This design was run with modified .lib files in place of the original ASAP7 PDK's. Gate delays, capacitances and power were changed (see the excerpt below), so these are not the results of the original ASAP7. The PDK's .lef, .gds and wire RC files are unchanged.

<file path="config.mk">
export PLATFORM = asap7
export DESIGN_NAME = sync_nff_filt
export DESIGN_NICKNAME = d
export VERILOG_FILES = /design/src/rtl/sync_nff_filt.sv
export SDC_FILE = /design/constraint.sdc
export NUM_CORES = 1
export LEC_CHECK = 0
export BC_NLDM_LIB_FILES = /design/modified/asap7sc7p5t_AO_RVT_FF_nldm_211120.lib /design/modified/asap7sc7p5t_INVBUF_RVT_FF_nldm_220122.lib /design/modified/asap7sc7p5t_OA_RVT_FF_nldm_211120.lib /design/modified/asap7sc7p5t_SIMPLE_RVT_FF_nldm_211120.lib /design/modified/asap7sc7p5t_SEQ_RVT_FF_nldm_220123.lib
export BUFFER_PORTS_ARGS = -buffer_cell BUFx2_ASAP7_75t_R
export CAP_MARGIN = 30
export CORE_AREA = 1 1 5.1 5.3
export CORNER = BC
export CTS_BUF_LIST = BUFx4_ASAP7_75t_R BUFx8_ASAP7_75t_R
export CTS_CLUSTER_DIAMETER = 5
export DETAILED_ROUTE_END_ITERATION = 6
export DIE_AREA = 0 0 6.1 6.3
export PLACE_DENSITY = 0.48
export SETUP_SLACK_MARGIN = 40.0
export SLEW_MARGIN = 40
export SYNTH_ARGS = -nofsm -noshare
export SYNTH_HDL_FRONTEND = slang
export SYNTH_SLANG_ARGS = --single-unit
export TNS_END_PERCENT = 5
</file>
<file path="constraint.sdc">
# times in ps, capacitances in fF
create_clock -name clk -period 340 [get_ports clk]
set_input_delay 51 -clock clk [delete_from_list [all_inputs] [get_ports clk]]
set_output_delay 51 -clock clk [all_outputs]
set_load 3 [all_outputs]
</file>
<file path="src/rtl/sync_nff_filt.sv">
// sync_nff_filt: per-channel N-flop synchronizer with optional stability filter (SYNC_NFF_FILT_FILTER_EN) and edge pulses
module sync_nff_filt #(
  parameter int WIDTH = 1,
  parameter int STAGES = 2,
  parameter logic [WIDTH-1:0] FF_INIT = {WIDTH{1'b0}},
  parameter int FILT_CYCLES = 4
) (
  input  logic             clk,
  input  logic             rst,
  input  logic             en,
  input  logic [WIDTH-1:0] din,
  output logic [WIDTH-1:0] dout,
  output logic [WIDTH-1:0] rise,
  output logic [WIDTH-1:0] fall,
  output logic             changed
);
  if (WIDTH < 1 || WIDTH > 32 || STAGES < 2 || STAGES > 4 || FILT_CYCLES < 1 || FILT_CYCLES > 255) begin : g_bad_param
    $error("sync_nff_filt: parameter out of range");
  end
  logic [STAGES-1:0][WIDTH-1:0] sync;
  logic [WIDTH-1:0] s;
  logic [WIDTH-1:0] tog;
  assign s = sync[STAGES-1];
  // synchronizer chain shifts every cycle, independent of en
  always_ff @(posedge clk or negedge rst) begin
    if (!rst) sync <= {STAGES{FF_INIT}};
    else sync <= {sync[STAGES-2:0], din};
  end
`ifdef SYNC_NFF_FILT_FILTER_EN
  localparam int CW = $clog2(FILT_CYCLES + 1);
  logic [WIDTH-1:0][CW-1:0] cnt, cnt_nxt;
  // a channel toggles only after s has disagreed with dout for FILT_CYCLES consecutive enabled cycles
  always_comb begin
    tog = '0;
    cnt_nxt = '0;
    for (int k = 0; k < WIDTH; k++) begin
      tog[k] = en && (s[k] != dout[k]) && (cnt[k] == CW'(FILT_CYCLES - 1));
      cnt_nxt[k] = (en && (s[k] != dout[k]) && !tog[k]) ? cnt[k] + CW'(1) : '0;
    end
  end
  // stability counters, cleared on agreement, acceptance or en low
  always_ff @(posedge clk or negedge rst) begin
    if (!rst) cnt <= '0;
    else cnt <= cnt_nxt;
  end
`else
  // unfiltered: dout follows s whenever enabled
  always_comb tog = en ? (s ^ dout) : '0;
`endif
  // registered level and edge pulses; pulses derive from the accepted toggle, so reset never pulses
  always_ff @(posedge clk or negedge rst) begin
    if (!rst) begin
      dout <= FF_INIT;
      rise <= '0;
      fall <= '0;
      changed <= 1'b0;
    end else begin
      dout <= dout ^ tog;
      rise <= tog & ~dout;
      fall <= tog & dout;
      changed <= |tog;
    end
  end
endmodule

</file>
<file path="asap7_excerpts/config.mk">
# From asap7/config.mk (excerpt)
# A value set with ?= is a default, which the design's own settings replace.
export DONT_USE_CELLS          = *x1p*_ASAP7* *xp*_ASAP7*
export DONT_USE_CELLS          += SDF* ICG*
export IO_PLACER_H             ?= M4
export IO_PLACER_V             ?= M5
export PLACE_DENSITY ?= 0.60
export MIN_ROUTING_LAYER       ?= M2
export MIN_CLK_ROUTING_LAYER   ?= M4
export MAX_ROUTING_LAYER       ?= M7
</file>
<file path="asap7_excerpts/tech.lef">
# From asap7/lef/asap7_tech_1x_201209.lef (excerpt)
LAYER M2
  TYPE ROUTING ;
  DIRECTION HORIZONTAL ;
  WIDTH 0.018 ;
  PITCH 0.045 0.036 ;
END M2
LAYER M3
  TYPE ROUTING ;
  DIRECTION VERTICAL ;
  PITCH 0.036 ;
  WIDTH 0.018 ;
END M3
LAYER M4
  TYPE ROUTING ;
  DIRECTION HORIZONTAL ;
  PITCH 0.048 ;
  WIDTH 0.024 ;
END M4
LAYER M5
  TYPE ROUTING ;
  DIRECTION VERTICAL ;
  PITCH 0.048 ;
  WIDTH 0.024 ;
END M5
LAYER M6
  TYPE ROUTING ;
  DIRECTION HORIZONTAL ;
  PITCH 0.064 ;
  WIDTH 0.032 ;
END M6
LAYER M7
  TYPE ROUTING ;
  DIRECTION VERTICAL ;
  PITCH 0.064 ;
  WIDTH 0.032 ;
  TYPE ROUTING ;
  DIRECTION VERTICAL ;
END M7
# From asap7/lef/asap7sc7p5t_28_R_1x_220121a.lef (excerpt)
SITE asap7sc7p5t
  CLASS CORE ;
  SIZE 0.054 BY 0.270 ;
END asap7sc7p5t
</file>
<file path="asap7_excerpts/setRC.tcl">
# From asap7/setRC.tcl (excerpt)
# kohm/um and fF/um, for estimates until the routed wires are extracted.
set_layer_rc -layer M2 -resistance 4.62311E-02 -capacitance 1.84542E-01
set_layer_rc -layer M3 -resistance 3.63251E-02 -capacitance 1.53955E-01
set_layer_rc -layer M4 -resistance 2.03083E-02 -capacitance 1.89434E-01
set_layer_rc -layer M5 -resistance 1.93005E-02 -capacitance 1.71593E-01
set_layer_rc -layer M6 -resistance 1.18619E-02 -capacitance 1.76146E-01
set_layer_rc -layer M7 -resistance 1.25311E-02 -capacitance 1.47030E-01
set_wire_rc -signal -resistance 3.23151E-02 -capacitance 1.73323E-01
set_wire_rc -clock -resistance 5.13971E-02 -capacitance 1.44549E-01
</file>
<file path="asap7_excerpts/modified/cells.lib">
/* modified .lib: these are not the original PDK's values */
/* An excerpt, not the whole library; the values are the modified ones that the flow read. Cells:
   for some kinds of gate, the type with the most instances after synthesis of the first run. It
   also covers part of the worst setup path after synthesis of the first run. Some of that path's
   arcs have their delay table, with only the index points near the path's slews and loads. Of an
   arc's conditions, only those that set its delay on the path are kept. Further tables are
   examples, with their first few index points only. All files have the units and conditions of the
   first. Everything else is left out. */
/* /design/modified/asap7sc7p5t_INVBUF_RVT_FF_nldm_220122.lib (modified) */
library (asap7sc7p5t_INVBUF_RVT_FF_nldm_211120) {
  delay_model : table_lookup;
  capacitive_load_unit (1,ff);
  leakage_power_unit : "1pW";
  time_unit : "1ps";
  voltage_unit : "1V";
  nom_voltage : 0.77;
  lu_table_template (delay_template_7x7_x1) {
    variable_1 : input_net_transition;
    variable_2 : total_output_net_capacitance;
  }
  power_lut_template (power_template_7x7_x1) {
    variable_1 : input_transition_time;
    variable_2 : total_output_net_capacitance;
  }
  cell (INVx1_ASAP7_75t_R) {
    area : 0.04374;
    leakage_power () {
      value : 20.222;
    }
    pin (Y) {
      direction : output;
      function : "!A";
      max_capacitance : 46.08;
      timing () {
        related_pin : "A";
        timing_sense : negative_unate;
        timing_type : combinational;
        cell_rise (delay_template_7x7_x1) {
          index_1 ("5, 10");
          index_2 ("0.72, 1.44");
          values ( \
            "5.40546, 7.46082", \
            "6.94372, 9.21103" \
          );
        }
      }
      internal_power () {
        related_pin : "A";
        rise_power (power_template_7x7_x1) {
          index_1 ("5, 10, 20");
          index_2 ("0.72, 1.44, 2.88");
          values ( \
            "0.110841, 0.114156, 0.116876", \
            "0.106721, 0.108716, 0.110735", \
            "0.10816, 0.10894, 0.10959" \
          );
        }
      }
    }
    pin (A) {
      direction : input;
      capacitance : 0.854645;
    }
  }
}
/* /design/modified/asap7sc7p5t_OA_RVT_FF_nldm_211120.lib (modified) */
library (asap7sc7p5t_OA_RVT_FF_nldm_211120) {
  lu_table_template (delay_template_7x7_x1) {
    variable_1 : input_net_transition;
    variable_2 : total_output_net_capacitance;
  }
  cell (OA21x2_ASAP7_75t_R) {
    area : 0.10206;
    leakage_power () {
      value : 73.4037;
    }
    pin (Y) {
      direction : output;
      function : "(A1 * B) + (A2 * B)";
      max_capacitance : 92.16;
      timing () {
        related_pin : "A1";
        timing_sense : positive_unate;
        timing_type : combinational;
        cell_rise (delay_template_7x7_x1) {
          index_1 ("5, 10, 20");
          index_2 ("1.44, 2.88");
          values ( \
            "15.9379, 18.5166", \
            "17.4271, 20.0065", \
            "20.2824, 22.8352" \
          );
        }
      }
    }
    pin (A1) {
      direction : input;
      capacitance : 0.655458;
    }
    pin (A2) {
      direction : input;
      capacitance : 0.687399;
    }
    pin (B) {
      direction : input;
      capacitance : 0.6745;
    }
  }
}
/* /design/modified/asap7sc7p5t_SIMPLE_RVT_FF_nldm_211120.lib (modified) */
library (asap7sc7p5t_SIMPLE_RVT_FF_nldm_250407) {
  lu_table_template (delay_template_7x7) {
    variable_1 : input_net_transition;
    variable_2 : total_output_net_capacitance;
  }
  power_lut_template (power_template_7x7) {
    variable_1 : input_transition_time;
    variable_2 : total_output_net_capacitance;
  }
  cell (AND2x4_ASAP7_75t_R) {
    area : 0.1458;
    cell_leakage_power : 93.2193;
    leakage_power () {
      value : 93.2193;
    }
    pin (Y) {
      direction : output;
      function : "(A * B)";
      max_capacitance : 184.32;
      timing () {
        related_pin : "B";
        timing_sense : positive_unate;
        timing_type : combinational;
        cell_rise (delay_template_7x7) {
          index_1 ("10, 20, 40");
          index_2 ("2.88, 5.76, 11.52");
          values ( \
            "17.8322, 20.6982, 25.6611", \
            "20.7972, 23.68, 28.6413", \
            "24.6509, 27.574, 32.6229" \
          );
        }
      }
    }
    pin (A) {
      direction : input;
      capacitance : 1.15086;
    }
    pin (B) {
      direction : input;
      capacitance : 1.10905;
    }
  }
  cell (NAND2x2_ASAP7_75t_R) {
    area : 0.1458;
    cell_leakage_power : 105.154;
    leakage_power () {
      value : 105.154;
    }
    pin (Y) {
      direction : output;
      function : "(!A) + (!B)";
      max_capacitance : 92.16;
      timing () {
        related_pin : "A";
        timing_sense : negative_unate;
        timing_type : combinational;
        cell_rise (delay_template_7x7) {
          index_1 ("5, 10, 20");
          index_2 ("1.44, 2.88, 5.76");
          values ( \
            "13.941, 17.593, 24.6817", \
            "16.921, 20.5951, 27.729", \
            "22.1276, 26.5254, 33.9681" \
          );
        }
      }
    }
    pin (A) {
      direction : input;
      capacitance : 1.8472;
    }
    pin (B) {
      direction : input;
      capacitance : 1.95515;
    }
  }
  cell (NOR2x1_ASAP7_75t_R) {
    area : 0.08748;
    cell_leakage_power : 27.9825;
    leakage_power () {
      value : 27.9825;
    }
    pin (Y) {
      direction : output;
      function : "(!A * !B)";
      max_capacitance : 46.08;
      timing () {
        related_pin : "A";
        timing_sense : negative_unate;
        timing_type : combinational;
        cell_rise (delay_template_7x7) {
          index_1 ("5, 10");
          index_2 ("0.72, 1.44");
          values ( \
            "11.7382, 15.0063", \
            "13.8466, 17.219" \
          );
        }
      }
    }
    pin (A) {
      direction : input;
      capacitance : 1.07855;
    }
    pin (B) {
      direction : input;
      capacitance : 1.09315;
    }
  }
  cell (TIEHIx1_ASAP7_75t_R) {
    area : 0.04374;
    cell_leakage_power : 0.397829;
    leakage_power () {
      value : 0.397829;
    }
    pin (H) {
      direction : output;
      function : "1";
    }
  }
  cell (XOR2x1_ASAP7_75t_R) {
    area : 0.17496;
    cell_leakage_power : 73.774;
    leakage_power () {
      value : 73.774;
    }
    pin (Y) {
      direction : output;
      function : "(A * !B) + (!A * B)";
      max_capacitance : 46.08;
      timing () {
        related_pin : "A";
        timing_sense : positive_unate;
        timing_type : combinational;
        when : "!B";
        cell_rise (delay_template_7x7) {
          index_1 ("40, 80, 160");
          index_2 ("0.72, 1.44");
          values ( \
            "33.788, 37.252", \
            "40.7792, 44.2499", \
            "49.1555, 52.8003" \
          );
        }
      }
      internal_power () {
        related_pin : "B";
        rise_power (power_template_7x7) {
          index_1 ("5, 10");
          index_2 ("0.72, 1.44");
          values ( \
            "0.949178, 0.968698", \
            "0.926569, 0.945081" \
          );
        }
      }
    }
    pin (A) {
      direction : input;
      capacitance : 1.5134;
    }
    pin (B) {
      direction : input;
      capacitance : 1.51026;
    }
  }
}
/* /design/modified/asap7sc7p5t_SEQ_RVT_FF_nldm_220123.lib (modified) */
library (asap7sc7p5t_SEQ_RVT_FF_nldm_220123) {
  lu_table_template (delay_template_7x7) {
    variable_1 : input_net_transition;
    variable_2 : total_output_net_capacitance;
  }
  power_lut_template (passive_power_template_7x1) {
    variable_1 : input_transition_time;
  }
  cell (DFFASRHQNx1_ASAP7_75t_R) {
    area : 0.37908;
    leakage_power () {
      value : 85.802;
    }
    pin (QN) {
      direction : output;
      function : "IQN";
      max_capacitance : 46.08;
      timing () {
        related_pin : "CLK";
        timing_sense : non_unate;
        timing_type : rising_edge;
        cell_rise (delay_template_7x7) {
          index_1 ("5, 10, 20");
          index_2 ("2.88, 5.76");
          values ( \
            "66.2167, 80.0563", \
            "68.4018, 82.2384", \
            "72.2738, 86.1147" \
          );
        }
      }
    }
    pin (CLK) {
      direction : input;
      capacitance : 0.4629;
      internal_power () {
        when : "(!D * !RESETN * !SETN * !QN)";
        rise_power (passive_power_template_7x1) {
          index_1 ("5, 10, 20");
          values ( \
            "0.36126, 0.356033, 0.35097" \
          );
        }
      }
    }
    pin (D) {
      direction : input;
      capacitance : 0.573555;
    }
    pin (RESETN) {
      direction : input;
      capacitance : 0.738676;
    }
    pin (SETN) {
      direction : input;
      capacitance : 1.0713;
    }
    ff (IQN,IQNN) {
      clear : "!SETN";
      clocked_on : "CLK";
      next_state : "!D";
      preset : "!RESETN";
    }
  }
}
</file>
Results with the modified .lib:
# --- Cells and area after synthesis of the first run, for the excerpt's cell types ---
synth_cells_by_type:
  columns: ["cell", "count", "total_area_um2"]
  rows:
  - ["DFFASRHQNx1", 6, 2.274]
  - ["INVx1", 6, 0.262]
  - ["XOR2x1", 1, 0.175]
  - ["AND2x4", 1, 0.146]
  - ["NAND2x2", 1, 0.146]
  - ["OA21x2", 1, 0.102]
  - ["NOR2x1", 1, 0.087]
  - ["TIEHIx1", 1, 0.044]
  - ["types not in the excerpt (1)", 1, 0.087]
  - ["all cells", 19, 3.324]

# --- Worst setup path after synthesis of the first run, arc by arc ---
# No wires, ideal clock.
synth_launch:
  path_type: "flip-flop to flip-flop"
  launch_clock_arrival_ps: 0.0
synth_path_arcs:
  columns: ["cell", "arc", "edge_in_out", "input_transition_ps", "fanout", "load_cap_fF", "arc_delay_ps"]
  rows:
  - ["DFFASRHQNx1", "CLK -> QN", "rise -> rise", 0.0, 3, 4.22, 70.4]
  - ["XOR2x1", "A -> Y", "rise -> rise", 50.1, 1, 1.11, 37.4]
  - ["AND2x4", "B -> Y", "rise -> rise", 32.0, 1, 0.57, 20.8]
synth_capture:
  arrival_time_ps: 128.6
  required_ps: 319.1
  path_slack_ps: 190.4

Results with the modified .lib:
==> results of run 1 <==
-- area by class of cell --
class,count,area (um^2),share of cell area [%]
Sequential cell,6,2.27,42.9
Tap cell,30,0.875,16.5
Multi-Input combinational cell,6,0.744,14.0
Timing Repair Buffer,8,0.583,11.0
Clock buffer,3,0.306,5.77
Inverter,6,0.262,4.95
Tie cell,6,0.262,4.95
-- kinds of logic after synthesis --
kind of cell,share of synthesized area (%)
buf+inv,7.89
other cells,1.32
compound gates,3.07
xor+xnor,5.26
simple gates,14.0
flops,68.4
-- routing by layer --
layer	wire [um]	vias up	track usage [%]	share of wire [%]
M5	3	0	1.85	6.3
M4	12	4	2.64	25
M3	17	17	2.52	35
M2	14	93	3.21	29
M7	0	-	0	0
M1	-	76	-	-
M6	0	0	0	0
-- Yosys cell counts --
cell	instances	area share, %
OA21x2	1	3.1
NOR2x1	1	2.6
XOR2x1	1	5.3
NAND2x2	1	4.4
AND2x4	1	4.4
AND3x1	1	2.6
TIEHIx1	1	1.3
INVx1	6	7.9
DFFASRHQNx1	6	68
-- what timing repair did --
| action | CTS | global route |
|---|---|---|
| hold endpoints to repair | 6 | 0 |
| setup endpoints to repair | 0 | 0 |
| hold buffers | 1 | 0 |
-- power groups by stage --
stage	Clock (mW)	Combinational (mW)	Sequential, mW
2_1_floorplan	0	0.00522	0.0251
3_3_place_gp	0	0.00833	0.0252
3_5_place_dp	0	0.00840	0.0252
4_1_cts	0.0296	0.00866	0.0248
5_1_grt	0.0308	0.00898	0.0249
6_report	0.0288	0.00854	0.0247
-- path summary, 6_finish.rpt --
check / slack [ps] / endpoint / startpoint / depth (start not counted)
setup reg to reg: 188 / changed / s / 2
min in group asynchronous: 11 / s / rst / 2
hold / removal: 4 / sync[0] / din / 1
max in group asynchronous: 314 / fall / rst / 2
hold reg to reg: 46 / s / sync[0] / 1
setup / recovery: 125 / dout / dout / 2
-- metrics by stage --
step	hold WS, ps	power, mW
3_5_place_dp	45.5	0.0336
5_1_grt	2.27	0.0646
4_1_cts	3.28	0.0630
3_3_place_gp	45.7	0.0335
2_1_floorplan	26.8	0.0303
6_report	3.76	0.0621
-- worst reg2reg max path, stage by stage (launching register included) --
cell and delay (ps):
DFFASRHQNx1 75, XOR2x1 38, AND2x4 21
-- state kept, by name (all words and copies together), names as in the netlist --
signal and flops:
rise 1, fall 1, s 1, dout 1, sync 1, changed 1
==> summary.txt, run 1 <==
Run status
  – Status: finished, final reports clean

Power
  – Switching share of power: around a quarter
  – Peak supply drop: ~2000 uV
  – Logic gate share of total power: ~14%
  – Leakage: 1.02 nW
  – Power density over cell area: around 12000 nW/um^2
  – Int Pwr: ~0.047 mW
  – Clk pwr share: around 46%
  – Seq pwr share: about two fifths
  – Sw power: between 0.015 and 0.02 mW

Worst setup path
  – CP max-delay cell: DFFASRHQNx1
  – Bufs and invs on worst path: 2
  – Critical path endpoint category: output port
  – Critical Path RT: 289 ps
  – CP cell instances: INVx1 > BUFx2
  – Critical path's largest stage delay: roughly 76 ps
  – Family with the most delay on the worst path: flip-flops
  – CP max FO: 4
  – Crit path launch type: flip-flop
  – Worst Path Arrival: approximately 160 ps
  – Crit Path Class: flip-flop to output port

Routing
  – Vias/cell: a little under 3
  – Initial DRT Pass Iterations: 2
  – Initial drt markers: 4
  – Post-Route WL: 48 um
  – Via count: 190
  – Final routed DRC violation total: 0
  – Routed WL per cell: between 0.7 and 0.8 um
  – Routed Antenna Nets: 0

Floorplanning
  – I/O Pins: 8
  – Core Area: 16.4 um^2
  – # rows: 15
  – Die height: 6.30 um
  – Starting Density: about a fifth
  – Die width: 6.10 um
  – Die ar.: ~38 um^2

Clock tree
  – Post-CTS sizing: 0
  – Postcts setup bufs: 0
  – Reg clk slew, reported paths: between 10 and 15 ps
  – Num CTS Buffers: 3
  – Skew-Pair Late Insertion Delay: 44 ps
  – Deepest clock path buffer count: 2
  – Root buf cell: BUFx4
  – CTS tree: done
  – H-tree lvl count: 1
  – Clock tree sinks: 6

Layout
  – Area Overhead vs Synth: 59.7%
  – Design area: ~5.3 um^2
  – Final design utilization: ~32%
  – Fillers: roughly 90
  – Diodes inserted: 0
  – Most frequent cells in the layout: 8 x BUFx2, 6 x INVx1, 6 x DFFASRHQNx1, 6 x TIEHIx1, 3 x BUFx4
  – Layout cell share with drive strength beyond 1: approximately 40%
  – Post-Layout Cell Count: 65
  – Commonest non-fill, non-tap cell in the layout: BUFx2
  – Final #Nets: about 40

GRT
  – Global-route wire length before repair: 82 um
  – Remaining global-route overflow: 0
  – Largest net degree at the start of global routing: 7
  – Total track usage: 1.97%
  – Vias in the first global route: approximately 200

Logic synthesis
  – Register area share after synthesis: between 60 and 70%
  – Register bit total from synthesis: 6
  – Synth Area per Inst: around 0.17 um^2
  – Distinct cells, synth: 9
  – Syn Inst Count: 19
  – Synthesized area: between 3 and 4 um^2
  – Total number of yosys warnings: 1

Place
  – IO buf count: 7
  – Placement Cell Area: slightly below 5 um^2
  – Pre-CTS WS: 173 ps
  – Routability cong.: 0.457
  – Hpwl dp: ~41 um
  – Placed Cells: about 60

Job
  – Max-Cap Viols: 0

STA
  – Actual slew at the worst max-slew pin: between 50 and 60 ps
  – Final Max Tran Viols: 0
  – Min Clock Period, post-route: ~210 ps
  – RSZ-0062 raised after global routing: false
  – Clk_skew: about 0.83 ps
  – Post-route setup slack: 125 ps
  – Post-Route Setup TNS: 0 ps
  – Tcrit/Tclk final: a little over three fifths
  – Max transition margin: 83.5%
  – Fmax: approximately 4700 MHz
  – Final Hold Fails: 0
  – Final Setup Violations: 0

Hold path
  – Hold WC Path Type: input pin to flip-flop
Power figures use the tool's default switching activity.
==> run 2, diff against run 1 <==
PLACE_DENSITY = 0.49   (was 0.48)
clock period = 190 ps   (was 340 ps; I/O delays follow)
Results with the modified .lib:
==> run 2 against run 1 <==
- count of clock-buffer cells in the layout is the same
- global-route usage shrank 0.059 points
- combinational power grew 120%
- critical path type unchanged
- sequential share of layout area shrank 2.4 points
==> summary.txt, run 2 (synthesis results as in run 1) <==
Power
  – Logic gate share of total power: 16.4% (+2.6 points)
  – Int Pwr: 0.0856 mW (+83%)
  – Clk pwr share: 45.3% (-1.1 points)
  – Power density over cell area: 20300 nW/um^2 (+73%)
  – Leakage: 1.12 nW (+9.8%)
  – Seq pwr share: 38.3% (-1.6 points)
  – Sw power: 0.0284 mW (+86%)
  – Peak supply drop: 2840 uV (+42%)
  – Switching share of power: 24.9% (+0.23 points)

Worst setup path
  – Terminus of the critical flop-to-flop path: changed
  – Crit path launch type: flip-flop
  – CP max-delay cell: DFFASRHQNx1
  – Worst reg2reg startpoint: dout
  – CP max FO: 2 (-2)
  – Critical Path RT: 162 ps (-127 ps)
  – Reg2Reg Setup Slack: 33 ps (-155 ps)
  – Critical path endpoint category: output port
  – CP cell instances: INVx1 > BUFx3
  – Family with the most delay on the worst path: flip-flops
  – R2r worst-path depth: 3 (+1)
  – Critical path's largest stage delay: 64 ps (-12 ps)
  – Bufs and invs on worst path: 2 (unchanged)
  – Crit Path Class: flip-flop to output port
  – Worst Path Arrival: 147 ps (-17 ps)

Layout
  – Post-Layout Cell Count: 69 (+6.2%)
  – Area Overhead vs Synth: 69.3%
  – Layout cell share with drive strength beyond 1: 46.2% (+6.2 points)
  – Commonest non-fill, non-tap cell in the layout: BUFx2
  – Most frequent cells in the layout: 10 x BUFx2, 6 x INVx1, 6 x DFFASRHQNx1, 6 x TIEHIx1, 3 x BUFx4
  – Diodes inserted: 0 (unchanged)
  – Final #Nets: 45 (+9.8%)

Routing
  – Initial DRT Pass Iterations: 1 (-1)
  – Vias/cell: 3.13 (+7.1%)
  – Routed Antenna Nets: 0 (unchanged)
  – Via count: 216 (+14%)
  – Routed WL per cell: 0.725 um (-1.9%)
  – Post-Route WL: 50 um (+4.2%)
  – Final routed DRC violation total: 0 (unchanged)
  – Initial drt markers: 0 (-4)

Floorplanning
  – Core Area: 16.4 um^2 (unchanged)
  – Die ar.: 38.4 um^2 (unchanged)
  – Starting Density: 20.3% (unchanged)
  – Die width: 6.10 um (unchanged)
  – I/O Pins: 8 (unchanged)
  – # rows: 15 (unchanged)
  – Die height: 6.30 um (unchanged)

Clock tree
  – Deepest clock path buffer count: 2 (unchanged)
  – Num CTS Buffers: 3 (unchanged)
  – CTS tree: done
  – Reg clk slew, reported paths: 10 ps (about the same)
  – Clock tree sinks: 6 (unchanged)
  – Skew-Pair Late Insertion Delay: 44 ps (about the same)
  – Root buf cell: BUFx4
  – H-tree lvl count: 1 (unchanged)

STA
  – RSZ-0062 raised after global routing: true
  – Actual slew at the worst max-slew pin: 53.8 ps (+1.09 ps)
  – Min Clock Period, post-route: around 180 ps
  – Tcrit/Tclk final: between 90% and 100%
  – Final Hold Fails: 0 (unchanged)
  – Final Setup Violations: 0 (unchanged)
  – Fmax: ~5700 MHz
  – Post-Route Setup TNS: 0 ps (unchanged)
  – Clk_skew: 0.783 ps (-0.0436 ps)
  – Final Max Tran Viols: 0 (unchanged)
  – Hold WS: 2.50 ps (-1.27 ps)
  – Max transition margin: 83.2% (-0.34 points)

Hold path
  – Hold Path End: rise
  – WHS Path Cells: 2 (+1)
  – Hold Crit Start: en
  – Hold WC Path Type: input pin to flip-flop

GRT
  – Largest net degree at the start of global routing: 7 (unchanged)
  – Total track usage: 1.91% (-0.059 points)
  – Remaining global-route overflow: 0 (unchanged)
  – Global-route wire length before repair: 80 um (-2.4%)
  – Vias in the first global route: 225 (+11%)

Run status
  – Status: finished, final reports clean

Place
  – Placed Cells: 61 (unchanged)
  – Routability cong.: 0.470 (+2.7%)
  – IO buf count: 7 (unchanged)
  – Hpwl dp: 39.3 um (-3.2%)

Job
  – Max-Cap Viols: 0 (unchanged)
-- run 2: cell count changes in the layout (fill, tap and decap cells not counted), sizes merged --
cell and change:
BUF +4
-- run 2: what timing repair did --
item,4_1_cts,5_1_grt
hold buffers,4,0
setup buffers,1,0
endpoints found under the hold margin,7,0
gates resized for setup,1,0
setup endpoints to repair,5,6
-- run 2: worst register-to-register path, stage by stage (launching register included) --
cell and delay [ps]:
DFFASRHQNx1 64, BUFx3 26, XOR2x1 29, AND2x4 21
-- run 2: final cells by class --
class | count | area, um^2
clock buffer | 3 | 0.306
fill | 101 | 10.8
inverter | 6 | 0.262
multi-input combinational | 6 | 0.744
sequential | 6 | 2.27
tap | 30 | 0.875
tie | 6 | 0.262
timing repair buffer | 12 | 0.904
-- run 2: worst max-delay path by stage --
| stage | from | to | slack, ps | cells after the start |
|---|---|---|---|---|
| after floorplan | s | changed | 40 | 2 |
| final | dout | dout | 15 | 2 |
| after global routing | dout | dout | 11 | 2 |
| after detailed placement | s | changed | 38 | 2 |
| after global placement | s | changed | 40 | 2 |
| after CTS | dout | dout | 15 | 2 |
-- run 2: stage by stage --
stage | total power, mW | utilization [%] | cell area (um^2) | worst slack [ps]
6_report | 0.114 | 34.3 | 5.63 | 14.6
5_1_grt | 0.118 | 34.3 | 5.63 | 10.9
4_1_cts | 0.115 | 34.3 | 5.63 | 14.7
3_5_place_dp | 0.0601 | 30.0 | 4.93 | 37.7
3_3_place_gp | 0.0599 | 30.0 | 4.93 | 39.8
2_1_floorplan | 0.0542 | - | 3.54 | 40.4
-- run 2: layer usage --
layer / up-vias / GRT usage [%] / routed length, um
M7: - / 0 / 0
M3: 14 / 3.25 / 24
M1: 84 / - / -
M5: 0 / 1.85 / 1
M6: 0 / 0 / 0
M2: 113 / 2.17 / 14
M4: 5 / 2.41 / 10
-- run 2: power by group through the flow --
stage	logic (mW)	clock network (mW)	registers, mW
after floorplan	0.00934	0	0.0449
after global placement	0.0149	0	0.0450
after detailed placement	0.0150	0	0.0451
after CTS	0.0189	0.0522	0.0437
after global routing	0.0195	0.0551	0.0438
final	0.0188	0.0517	0.0437
==> run 3, diff against run 2 <==
ABC_AREA = 1   (was unset)
PLACE_DENSITY = 0.5   (was 0.49)
Results with the modified .lib:
==> run 3 against run 2 <==
- synthesized area rose by 3.5%
- non-clock buffer count rose by 3
- sequential cell count did not move
- global-route usage rose by 0.64 points
- critical path type unchanged
- sequential share of layout area fell by 2.8 points
- design area rose by 7.5%
- cell count rose by 5.8%
- register-to-register slack got worse by 10 ps
- critical path depth did not move
- setup slack got worse by 5.3 ps
- synthesized cell count rose by 5.3%
==> summary.txt, run 3 <==
Worst setup path
  – R2r worst-path depth: 5 (+2)
  – Crit Path Class: flip-flop to output port
  – Worst Path Arrival: 152 ps (+5 ps)
  – Critical path's largest stage delay: 77 ps (+13 ps)
  – Critical path endpoint category: output port
  – CP max-delay cell: DFFASRHQNx1
  – Crit path launch type: flip-flop
  – Critical Path RT: 162 ps (about the same)
  – CP max FO: 2 (unchanged)
  – CP cell instances: INVx4 > BUFx6f

Clock tree
  – Num CTS Buffers: 3 (unchanged)
  – Clock tree sinks: 6 (unchanged)
  – Root buf cell: BUFx4
  – Reg clk slew, reported paths: 11 ps (about the same)
  – H-tree lvl count: 1 (unchanged)
  – CTS tree: done
  – Skew-Pair Late Insertion Delay: 44 ps (about the same)
  – Deepest clock path buffer count: 2 (unchanged)

STA
  – RSZ-0062 raised after global routing: true
  – Final Hold Fails: 0 (unchanged)
  – Post-Route Setup TNS: 0 ps (unchanged)
  – Final Setup Violations: 0 (unchanged)
  – Min Clock Period, post-route: 181 ps (+5.32 ps)
  – Fmax: 5530 MHz (-2.9%)
  – Final Max Tran Viols: 0 (unchanged)
  – Hold WS: 3.78 ps (+1.28 ps)
  – Post-route setup slack: 9.31 ps (-5.32 ps)
  – Tcrit/Tclk final: 95.1% (+2.8 points)
  – Clk_skew: 0.984 ps (+0.201 ps)
  – Max transition margin: 80.2% (-2.9 points)
  – Actual slew at the worst max-slew pin: 63.2 ps (+9.40 ps)

GRT
  – Gr busiest metal: M3
  – Largest net degree at the start of global routing: 7 (unchanged)
  – M2 Use GR: 4.24% (+2.1 points)
  – Global-route wire length before repair: 111 um (+39%)
  – Grt M3 use: 4.56% (+1.3 points)
  – Remaining global-route overflow: 0 (unchanged)
  – Vias in the first global route: 281 (+25%)
  – M4 GRT Util: 2.06% (-0.34 points)
  – Total track usage: 2.54% (+0.64 points)

Logic synthesis
  – Synth top area share: 66.1% (-2.3 points)
  – Distinct cells, synth: 9 (unchanged)
  – Register area share after synthesis: 66.1% (-2.3 points)
  – Commonest cells post-synth: 6 x DFFASRHQNx1, 4 x INVx1, 2 x AND3x1, 2 x NOR2x2, 2 x OAI21x1
  – Ys flop type: DFFASRHQNx1
  – Most numerous cell in the Yosys netlist: DFFASRHQNx1
  – Synth Area per Inst: 0.172 um^2 (-1.7%)
  – Synth area leaders: DFFASRHQNx1 66%, NOR2x2 8.5%, OAI21x1 6.8%
  – Synthesized area: 3.44 um^2 (+3.5%)
  – Synth area leader: DFFASRHQNx1
  – Syn Inst Count: 20 (+1)
  – Async SR Flop Fraction: 100% (unchanged)
  – Total number of yosys warnings: 1 (unchanged)
  – Register bit total from synthesis: 6 (unchanged)

Floorplanning
  – Die height: 6.30 um (unchanged)
  – Die width: 6.10 um (unchanged)
  – Die ar.: 38.4 um^2 (unchanged)
  – I/O Pins: 8 (unchanged)
  – Core Area: 16.4 um^2 (unchanged)
  – # rows: 15 (unchanged)
  – Starting Density: 21.0% (+0.71 points)

Power
  – Switching share of power: 27.0% (+2.0 points)
  – Power density over cell area: 19400 nW/um^2 (-4.4%)
  – Int Pwr: 0.0856 mW (about the same)
  – Seq pwr share: 37.3% (-1.0 points)
  – Sw power: 0.0316 mW (+11%)
  – Peak supply drop: 3560 uV (+25%)
  – Logic gate share of total power: 18.5% (+2.1 points)
  – Leakage: 1.19 nW (+6.2%)
  – Clk pwr share: 44.2% (-1.1 points)
  – Total power draw: 0.117 mW (+2.8%)

Routing
  – Routed Antenna Nets: 0 (unchanged)
  – Vias/cell: 3.26 (+4.1%)
  – Final routed DRC violation total: 0 (unchanged)
  – Via count: 238 (+10%)
  – Initial DRT Pass Iterations: 3 (+2)
  – Post-Route WL: 59 um (+18%)
  – Initial drt markers: 1 (+1)
  – Routed WL per cell: 0.808 um (+12%)

Place
  – IO buf count: 7 (unchanged)
  – Hpwl dp: 48.6 um (+24%)
  – Pre-CTS WS: 35.4 ps (-2.29 ps)
  – Routability cong.: 0.457 (-2.6%)

Layout
  – Fillers: 90 (-11%)
  – Diodes inserted: 0 (unchanged)
  – Layout cell share with drive strength beyond 1: 51.2% (+5.0 points)
  – Most frequent cells in the layout: 11 x BUFx2, 6 x DFFASRHQNx1, 6 x TIEHIx1
  – Final design utilization: 36.9% (+2.6 points)
  – Area Overhead vs Synth: 75.8%
  – Final #Nets: 49 (+8.9%)
  – Commonest non-fill, non-tap cell in the layout: BUFx2

Hold path
  – Hold WC Path Type: input pin to async pin

Job
  – Max-Cap Viols: 0 (unchanged)

Run status
  – Status: finished, final reports clean
-- run 3: cell count changes in the layout (fill, tap and decap cells not counted), sizes merged --
cell,delta
NOR2,+1
OAI21,+2
BUF,+3
AND2,-1
XOR2,-1
AND3,+1
OA21,-1
-- run 3: final timing paths --
| kind | startpoint | to | slack, ps |
|---|---|---|---|
| worst max-delay path | dout | dout | 9 |
| worst min-delay path | rst | sync[0] | 4 |
| worst max register to register | dout | changed | 22 |
| worst min register to register | sync[0] | s | 45 |
| max in group asynchronous | rst | fall | 171 |
| min in group clk | en | dout | 11 |
-- run 3: kinds of logic after synthesis --
logic type             Yosys count  synth area share, %
AO/OA/AOI/OAI                    2                 6.78
buffers and inverters            6                 9.75
AND/OR/NAND/NOR                  5                 16.1
other                            1                 1.27
flip-flops                       6                 66.1
-- run 3: repair_timing --
action                     CTS  global route
hold endpoints to repair     8             0
gates resized for setup      3             0
setup buffers                2             1
hold buffers                 5             0
setup endpoints to repair    5             6
-- run 3: final cells by class --
class	instances	area [um^2]	area share, %
Sequential cell	6	2.27	37.6
Timing Repair Buffer	15	1.21	20.0
Inverter	6	0.335	5.54
Multi-Input combinational cell	7	0.787	13.0
Tap cell	30	0.875	14.5
Tie cell	6	0.262	4.34
Clock buffer	3	0.306	5.06
-- run 3: power groups by stage --
stage	logic, mW	registers [mW]	clock network, mW
after floorplan	0.00850	0.0451	0
after global placement	0.0140	0.0452	0
after detailed placement	0.0144	0.0453	0
after CTS	0.0207	0.0437	0.0528
after global routing	0.0228	0.0439	0.0548
final	0.0216	0.0437	0.0519
-- run 3: per-layer routing --
layer | vias to the layer above | routed length (um)
M1 | 97 | -
M2 | 124 | 21
M3 | 13 | 29
M4 | 4 | 6
M5 | 0 | 3
M6 | 0 | 0
M7 | - | 0
-- run 3: worst max-delay path: cells and delay by family (launching register included) --
family                 cells  cell delay, ps
DFF                        1              77
buffers and inverters      2              31
-- run 3: metrics by stage --
step / instances / cell area [um^2]
2_1_floorplan: 25 / 3.66
3_3_place_gp: 62 / 5.04
3_5_place_dp: 62 / 5.04
4_1_cts: 72 / 5.96
5_1_grt: 73 / 6.05
6_report: 73 / 6.05
